**src/rtl/pq_stim_harness.sv**
```systemverilog
// Push/pop traffic generator and pop-result checker for priority-queue benchmarking.
// Tracks DUT occupancy, checks min-order within FILL_DRAIN drains, folds results into a signature.
module pq_stim_harness #(
  parameter int PTW      = 16,
  parameter int MTW      = 15,
  parameter int CAPACITY = 21844,
  parameter int POP_LAT  = 1,
  parameter int CTW      = $clog2(CAPACITY + 1)
) (
  input  logic                 user_clk,
  input  logic                 rst,
  input  logic                 i_enable,
  input  logic [1:0]           i_mode,
  input  logic [CTW-1:0]       i_fill_target,
  output logic                 o_push,
  output logic [MTW+PTW-1:0]   o_push_data,
  output logic                 o_pop,
  input  logic [MTW+PTW-1:0]   i_pop_data,
  output logic [CTW-1:0]       o_occupancy,
  output logic [31:0]          o_pop_count,
  output logic [MTW+PTW-1:0]   o_signature,
  output logic                 o_order_err,
  output logic [15:0]          o_rounds
);
  localparam int DW = MTW + PTW;
  localparam logic [31:0]    LFSR_POLY = 32'h8020_0003;
  localparam logic [CTW-1:0] CAP       = CTW'(CAPACITY);

  typedef enum logic [1:0] {
    M_ALT  = 2'd0,
    M_FD   = 2'd1,
    M_RAND = 2'd2,
    M_IDLE = 2'd3
  } mode_e;

  typedef enum logic {FD_FILL = 1'b0, FD_DRAIN = 1'b1} fd_state_e;
  typedef enum logic {PH_PUSH = 1'b0, PH_POP = 1'b1}   phase_e;

  function automatic logic [31:0] lfsr_next(input logic [31:0] s);
    return {1'b0, s[31:1]} ^ (s[0] ? LFSR_POLY : 32'h0);
  endfunction

  function automatic logic [DW-1:0] rotl1(input logic [DW-1:0] s);
    return {s[DW-2:0], s[DW-1]};
  endfunction

  function automatic logic [CTW-1:0] sat_target(input logic [CTW-1:0] t);
    if (t == '0) return CTW'(1);
    if (t > CAP) return CAP;
    return t;
  endfunction

  logic             en_q;
  mode_e            mode_q;
  mode_e            mode_eff;
  fd_state_e        fd_state_q, fd_state_d;
  phase_e           phase_q, phase_d;
  logic             drain_first_q, drain_first_d;
  logic [CTW-1:0]   cnt_q, cnt_d;
  logic [CTW-1:0]   occ_q;
  logic [CTW-1:0]   fill_tgt;
  logic [31:0]      lfsr_q;
  logic [PTW-1:0]   alt_prio_q;
  logic [PTW-1:0]   prio_d;
  logic [MTW-1:0]   seq_q;
  logic             push_q, pop_q;
  logic [DW-1:0]    push_data_q;
  logic             pop_fd_q, pop_first_q;
  logic             push_req, pop_req, push_go, pop_go, round_done;
  logic [15:0]      rounds_q;

  logic [POP_LAT-1:0] vld_p, fd_p, first_p;
  logic               cap_vld, cap_fd, cap_first;
  logic [PTW-1:0]     cap_prio;
  logic [PTW-1:0]     prev_prio_q;
  logic [31:0]        pop_count_q;
  logic [DW-1:0]      sig_q;
  logic               err_q;

  // A mode change only takes effect on the enable rising edge.
  assign mode_eff = (i_enable && !en_q) ? mode_e'(i_mode) : mode_q;
  assign fill_tgt = sat_target(i_fill_target);
  assign prio_d   = (mode_eff == M_ALT) ? alt_prio_q : lfsr_q[PTW-1:0];

  always_ff @(posedge user_clk) begin
    if (rst) begin
      fd_state_q    <= FD_FILL;
      phase_q       <= PH_PUSH;
      drain_first_q <= 1'b0;
    end else begin
      fd_state_q    <= fd_state_d;
      phase_q       <= phase_d;
      drain_first_q <= drain_first_d;
    end
  end

  always_comb begin
    fd_state_d    = fd_state_q;
    phase_d       = phase_q;
    drain_first_d = drain_first_q;
    if (i_enable) begin
      if (mode_eff == M_ALT) begin
        phase_d = (phase_q == PH_PUSH) ? PH_POP : PH_PUSH;
      end
      if (mode_eff == M_FD) begin
        if (fd_state_q == FD_FILL) begin
          if (cnt_d >= fill_tgt) begin
            fd_state_d    = FD_DRAIN;
            drain_first_d = 1'b1;
          end
        end else begin
          if (pop_go) drain_first_d = 1'b0;
          if (cnt_d == '0) fd_state_d = FD_FILL;
        end
      end
    end
  end

  always_comb begin
    push_req = 1'b0;
    pop_req  = 1'b0;
    if (i_enable) begin
      unique case (mode_eff)
        M_ALT:   if (phase_q == PH_PUSH) push_req = 1'b1; else pop_req = 1'b1;
        M_FD:    if (fd_state_q == FD_FILL) push_req = 1'b1; else pop_req = 1'b1;
        M_RAND:  if (lfsr_q[31]) push_req = 1'b1; else pop_req = 1'b1;
        default: ;
      endcase
    end
    push_go = push_req && (cnt_q != CAP);
    pop_go  = pop_req && (cnt_q != '0);
    cnt_d   = cnt_q;
    if (push_go)     cnt_d = cnt_q + CTW'(1);
    else if (pop_go) cnt_d = cnt_q - CTW'(1);
    round_done = (mode_eff == M_FD) && (fd_state_q == FD_DRAIN) && pop_go && (cnt_d == '0);
  end

  // ---- issue stage: strobes, push data, occupancy ----
  always_ff @(posedge user_clk) begin
    if (rst) begin
      en_q        <= 1'b0;
      mode_q      <= M_ALT;
      cnt_q       <= '0;
      occ_q       <= '0;
      lfsr_q      <= 32'h1;
      alt_prio_q  <= '0;
      seq_q       <= '0;
      push_q      <= 1'b0;
      pop_q       <= 1'b0;
      push_data_q <= '0;
      pop_fd_q    <= 1'b0;
      pop_first_q <= 1'b0;
      rounds_q    <= '0;
    end else begin
      en_q        <= i_enable;
      mode_q      <= mode_eff;
      cnt_q       <= cnt_d;
      occ_q       <= cnt_q;
      push_q      <= push_go;
      pop_q       <= pop_go;
      pop_fd_q    <= (mode_eff == M_FD);
      pop_first_q <= drain_first_q;
      if (i_enable) lfsr_q <= lfsr_next(lfsr_q);
      if (push_go) begin
        alt_prio_q  <= alt_prio_q + PTW'(1);
        seq_q       <= seq_q + MTW'(1);
        push_data_q <= {seq_q, prio_d};
      end
      if (round_done) rounds_q <= rounds_q + 16'd1;
    end
  end

  // ---- in-flight pop tracking, one slot per cycle of DUT latency ----
  always_ff @(posedge user_clk) begin
    if (rst) begin
      vld_p   <= '0;
      fd_p    <= '0;
      first_p <= '0;
    end else begin
      vld_p[0]   <= pop_q;
      fd_p[0]    <= pop_fd_q;
      first_p[0] <= pop_first_q;
      for (int i = 1; i < POP_LAT; i++) begin
        vld_p[i]   <= vld_p[i-1];
        fd_p[i]    <= fd_p[i-1];
        first_p[i] <= first_p[i-1];
      end
    end
  end

  assign cap_vld   = vld_p[POP_LAT-1];
  assign cap_fd    = fd_p[POP_LAT-1];
  assign cap_first = first_p[POP_LAT-1];
  assign cap_prio  = i_pop_data[PTW-1:0];

  // ---- capture stage: count, signature, ordering ----
  always_ff @(posedge user_clk) begin
    if (rst) begin
      pop_count_q <= '0;
      sig_q       <= '0;
      err_q       <= 1'b0;
    end else if (cap_vld) begin
      pop_count_q <= pop_count_q + 32'd1;
      sig_q       <= rotl1(sig_q) ^ i_pop_data;
      if (cap_fd && !cap_first && (cap_prio < prev_prio_q)) err_q <= 1'b1;
    end
  end

  always_ff @(posedge user_clk) begin
    if (cap_vld && cap_fd) prev_prio_q <= cap_prio;
  end

  assign o_push      = push_q;
  assign o_pop       = pop_q;
  assign o_push_data = push_data_q;
  assign o_occupancy = occ_q;
  assign o_pop_count = pop_count_q;
  assign o_signature = sig_q;
  assign o_order_err = err_q;
  assign o_rounds    = rounds_q;

endmodule

```
**config.mk**
```make
export PLATFORM = ihp-sg13g2
export DESIGN_NAME = pq_stim_harness
export DESIGN_NICKNAME = d
export VERILOG_FILES = /design/src/rtl/pq_stim_harness.sv
export SDC_FILE = /design/constraint.sdc
export NUM_CORES = 1
export LEC_CHECK = 0
export BUFFER_PORTS_ARGS = -buffer_cell sg13g2_buf_2
export CAP_MARGIN = 10
export CORE_MARGIN = 20
export CORE_UTILIZATION = 35
export DETAILED_ROUTE_END_ITERATION = 10
export HOLD_SLACK_MARGIN = 0.03
export SLEW_MARGIN = 20
export SYNTH_ARGS = -nofsm -noshare
export SYNTH_HDL_FRONTEND = slang
export SYNTH_SLANG_ARGS = --single-unit
```
**constraint.sdc**
```tcl
create_clock -name user_clk -period 3.6 [get_ports user_clk]
set_input_delay 0.72 -clock user_clk [delete_from_list [all_inputs] [get_ports user_clk]]
set_output_delay 0.72 -clock user_clk [all_outputs]
set_load 0.1 [all_outputs]
```
* After elaboration in Yosys (flattened, before gate mapping)
Cells that the tools add are included.
Storage, ports and cells: bits in registers 233, latch bits 0, memory bits (writable) 0, memory bits (read-only) 0, input port bits 51, output and inout bits 128, word-level logic and storage cells 86, memories 0
Operators by class: add/subtract/negate cells 6, multiply operators 0, divide/modulo/power cells 0, order comparisons 3, equality and inequality tests 4, shift operators 0, muxes and demuxes 28, bitwise logic cells 2, reduce and logical (&&, ||, !) cells 20
Operators by type and width (count):
- 15-bit two-way mux | 6
- 16-bit by 1-bit adder with 16-bit output, second input constant | 2
- 32-bit by 1-bit adder with 32-bit output, second input constant | 1
- 32-bit two-way mux | 1
- 31-bit by 32-bit bitwise XOR with 32-bit output | 1
- 31-bit bitwise XOR | 1
- 15-bit by 1-bit adder with 15-bit output, second input constant | 2
- 15-bit zero test | 2
- 1-bit two-way mux | 17
- 16-bit < comparator | 1
- 16-bit two-way mux | 1
- 15-bit >= comparator | 1
- 15-bit > comparator, second input constant | 1
- 15-bit != test, second input constant | 1
- 15-bit nonzero test | 1
- 15-bit by 1-bit subtractor with 15-bit output, second input constant | 1
- 1-bit logical AND | 9
- 1-bit one-hot mux with 3 select lines | 2
- 2-bit AND reduction | 3
- 4-bit AND reduction | 1
- 2-bit by 1-bit == test with 1-bit output, second input constant | 1
- 2-bit == test, second input constant | 1
- 1-bit zero test | 2
- 2-bit zero test | 1
- 3 further kinds | 3

* Longest topological paths before layout
word-level depth 12, mapped depth 17, mapped depth without buffers 11

* Least setup slack after synthesis
No wires, ideal clock.
path type input -> register, start input port i_enable, end register rounds_q[13] (netlist: o_rounds[13]), library setup time 122 ps, arrival 2673 ps, data required time 3478 ps, slack 804 ps, stages on the path 16, buffers on the path 5, path through nor2b_1 -> buf_2 -> mux2_1 -> nand4_1 -> buf_4 -> a221oi_1 -> mux2_1 -> or3_1 -> buf_1 -> nor2b_1 -> and4_2 -> nand3_1 -> buf_4 -> buf_16 -> nor3_2 -> mux2_1
On the way: longest elaborated chain between the ends 10, elaborated cells on any way between the ends 17, those cells by class eq/ne: 2; mux: 7; reduce/logical: 8
Ends and longest elaborated chain:
- start, declared | line 12 | input logic i_enable,
- 1-bit logical AND | line 81 | assign mode_eff = (i_enable && !en_q) ? mode_e'(i_mode) : mode_q;
- 2-bit two-way mux | line 81
- 2-bit == test (tied with other cells) | line 123 | unique case (mode_eff)
- 1-bit one-hot mux with 3 select lines | line 123
- 1-bit two-way mux | line 122 | if (i_enable) begin
- 1-bit logical AND | line 131 | pop_go = pop_req && (cnt_q != '0);
- 15-bit two-way mux | line 134 | else if (pop_go) cnt_d = cnt_q - CTW'(1);
- 15-bit two-way mux | line 133 | if (push_go) cnt_d = cnt_q + CTW'(1);
- 15-bit zero test | line 135 | round_done = (mode_eff == M_FD) && (fd_state_q == FD_DRAIN) && pop_go && (cnt_d == '0);
- 1-bit logical AND * | line 135
- end signal, assigned | line 169 | if (round_done) rounds_q <= rounds_q + 16'd1;
- end, declared | line 70 | logic [15:0] rounds_q;
Mark *: on every way between the ends. The rest lies on a longest branch, timed or not. A chain may end at the register's enable or synchronous reset.

* Worst setup path after layout
start input port i_enable, end register rounds_q[5] (netlist: o_rounds[5])
The elaborated chain is that of the path after synthesis.

==> impl_metrics.py <==
metrics = {
    "global_routing": {
        "globalRoutemetal2Util_pct": 15.7,
        "grt_use_metal4_pct": 0.0911,
        "grt_pass1_vias": 10010,
        "gr-usage-metal3_pct": 10.9,
        "grt_pass1_wl_um": 67000,
        "grt_usage_pct": 6.55,
        "grt_max_degree": 9,
        "grt-ovfl-total": 0,
        "grt_busiest_layer": "Metal2",
        "grt_antenna_before_repair": 0,
    },
    "synthesis": {
        "ys_seq_area_share_pct": 51.7,
        "syn_area_um2": 22100,
        "syn_inst": 1325,
        "synth_cell_types": 37,
        "yosysWarnings": 1,
        "ys_ff_latch": 233,
        "ys.flop_type": "dfrbpq_1",
        "avgSynthCellArea_um2": 16.7,
    },
    "clock_tree": {
        "cts.sinks": 233,
        "htreeDepth": 3,
        "numCtsBuffers": 39,
        "cts.clk_slew.worst_paths_ps": 30,
        "clockBufferDepth": 3,
        "cts_resized": 0,
        "ctsHoldBuffers": 0,
        "cts-root-buf": "buf_8",
        "tritoncts": "built",
        "worstSkewPairLatency_ps": 290,
        "post-cts-setup-buffers": 0,
    },
    "setup_path": {
        "worstPathArrival_ps": 3450,
        "cp_common_cell": "buf_1",
        "required_ps": 3780,
        "worstPathMaxFanout": 8,
        "crit_slowest_cell": "nor2b_1",
        "r2r_slack_ps": 690,
        "r2r-end": "o_rounds[5]",
        "critical-path-max-stage-delay_ps": 320,
        "worstSetupPathType": "input pin to register",
        "start_kind": "input pin",
        "reg2reg_depth": 13,
        "r2r-start": "cnt_q[2]",
        "endpoint_kind": "register",
        "crit_path_cell_trace": "buf_2 -> nor2b_1 -> mux2_1 -> nand4_1 -> buf_1 -> a21oi_2 -> a22oi_1 -> nand2b_1 -> a221oi_1 -> and4_2 -> nand3_1 -> buf_1 -> or4_1 -> nand2_1",
        "critPathLaunch": "i_enable",
    },
    "layout": {
        "area_growth_syn_to_layout_pct": 21.5,
        "final_cell_mix": "233 x dfrbpq_1, 233 x tiehi, 197 x nor2_1",
        "fillers": 3709,
        "drive_gt1_share_pct": 13.0,
        "num_antenna_cells": 0,
        "layout.cells.non_filler": 1772,
        "stdcell_area_um2": 26800,
        "fin_util_pct": 43.6,
        "nets": 1821,
    },
    "timing": {
        "clock-skew-final_ps": 6.91,
        "setup_viol": 0,
        "finalWorstSetupSlack_ps": 325,
        "fin_crit_sh_pct": 91.0,
        "fin_crit_ps": 3280,
        "fmax_mhz": 305,
        "worstMarginPinSlew_ps": 389,
        "relSlewSlack_pct": 84.5,
        "rsz0062_at_grt": "no",
        "hold_viol": 0,
        "final.setup.tns_ps": 0,
        "drv_slew": 0,
        "drv_fanout": 0,
        "holdWs_ps": 260,
    },
    "floorplanning": {
        "tap_cells": 0,
        "die_w_um": 291,
        "coreArea_um2": 61600,
        "pin_count": 179,
        "die-area_um2": 84700,
        "die_height_um": 291,
        "rows": 65,
        "start_util_pct": 35.8,
    },
    "place": {
        "place_area_um2": 25100,
        "place_congestion": 0.551,
        "pre_cts_ws_ps": 54.7,
        "port_buffers": 178,
        "placed_cells": 1729,
        "dp_hpwl_um": 33600,
    },
    "power_and_ir_drop": {
        "ir_worst_vdd_uv": 3450,
        "power_density_nw_per_um2": 247,
        "power.leakage_nw": 2310,
        "finalPower_mw": 6.62,
    },
    "route": {
        "drtIter0Drc": 541,
        "drc_errors": 0,
        "antenna_left": 0,
        "totalWireLength_um": 42800,
        "first_pass_iters": 5,
        "num_vias": 9710,
        "wl_per_cell_um": 24.1,
        "vias_per_cell": 5.48,
    },
    "flow_run": {
        "timing.max_cap.violations": 0,
    },
    "min_path": {
        "hp-start": "pop_first_q",
        "min_path_type": "register to register",
        "min_path_cells": 1,
        "min_to": "cap_first",
    },
    "status": {
        "outcome": "complete, no violations",
    },
}
## worst max path at each step
stage	endpoint
after CTS	o_rounds[5]
after global routing	o_rounds[6]
after floorplan	o_rounds[13]
final	o_rounds[5]
after global placement	o_rounds[5]
after detailed placement	o_rounds[5]
## state kept, by name (all words and copies together) (netlist names), 16 cells and up
| register | flops |
|---|---|
| o_pop_count | 32 |
| lfsr_q | 32 |
| o_signature | 31 |
| alt_prio_q | 16 |
| prev_prio_q | 16 |
| o_rounds | 16 |
| o_push_data | 31 |
## power by group
| group | switching (mW) | internal [mW] | total [mW] |
|---|---|---|---|
| logic | 0.442 | 0.217 | 0.659 |
| registers | 0.0522 | 3.61 | 3.66 |
| clock network | 0.788 | 1.51 | 2.30 |
## worst max-delay path: cells and delay by family
family	cells	cell delay, ps
AOI/OAI and AO/OA	3	630
buffers and inverters	3	480
and+or+nand+nor	7	1410
muxes	1	230
## area by class of cell
class | count | area (µm²) | area share, %
tie cells | 233 | 1690 | 6.31
multi-input cells | 963 | 9560 | 35.6
clock buffers | 42 | 1710 | 6.37
flip-flops and latches | 233 | 11400 | 42.6
repair buffers | 263 | 2230 | 8.32
clock inverters | 1 | 5.44 | 0.0203
inverters | 37 | 203 | 0.758
## Yosys cell counts (15+ instances only)
| cell type | instances | share of area [%] |
|---|---|---|
| dfrbpq_1 | 233 | 52 |
| nor2_1 | 197 | 6.5 |
| nand2_1 | 179 | 5.9 |
| xnor2_1 | 73 | 4.8 |
| o21ai_1 | 70 | 2.9 |
| a21oi_1 | 65 | 2.7 |
| buf_1 | 65 | 2.1 |
| xor2_1 | 47 | 3.1 |
| mux2_1 | 43 | 3.5 |
| nor3_1 | 40 | 1.6 |
| nand3_1 | 38 | 1.6 |
| inv_1 | 36 | 0.89 |
| nor2b_1 | 35 | 1.4 |
| nand2b_1 | 21 | 0.86 |
| nand4_1 | 21 | 1.0 |
| and2_1 | 20 | 0.82 |
| a22oi_1 | 15 | 0.74 |
| nor4_1 | 15 | 0.74 |
## routing by layer
| layer | wire [µm] | up-vias |
|---|---|---|
| Metal3 | 19600 | 145 |
| Metal4 | 817 | 2 |
| Metal2 | 22400 | 4301 |
| Metal5 | 18 | - |
| Metal1 | - | 5262 |
## kinds of logic (layout without fill, tap and decap cells)
| group | after synthesis | after routing | synth area share, % |
|---|---|---|---|
| AOI/OAI and AO/OA | 179 | 179 | 8.08 |
| xor gates and xnor gates | 120 | 120 | 7.89 |
| buffers and inverters | 128 | 343 | 4.92 |
| DFF | 233 | 233 | 51.7 |
| muxes | 43 | 43 | 3.54 |
| other | 1 | 233 | 0.0329 |
| and+or+nand+nor | 621 | 621 | 23.8 |
(Power assumes the default switching activity.)
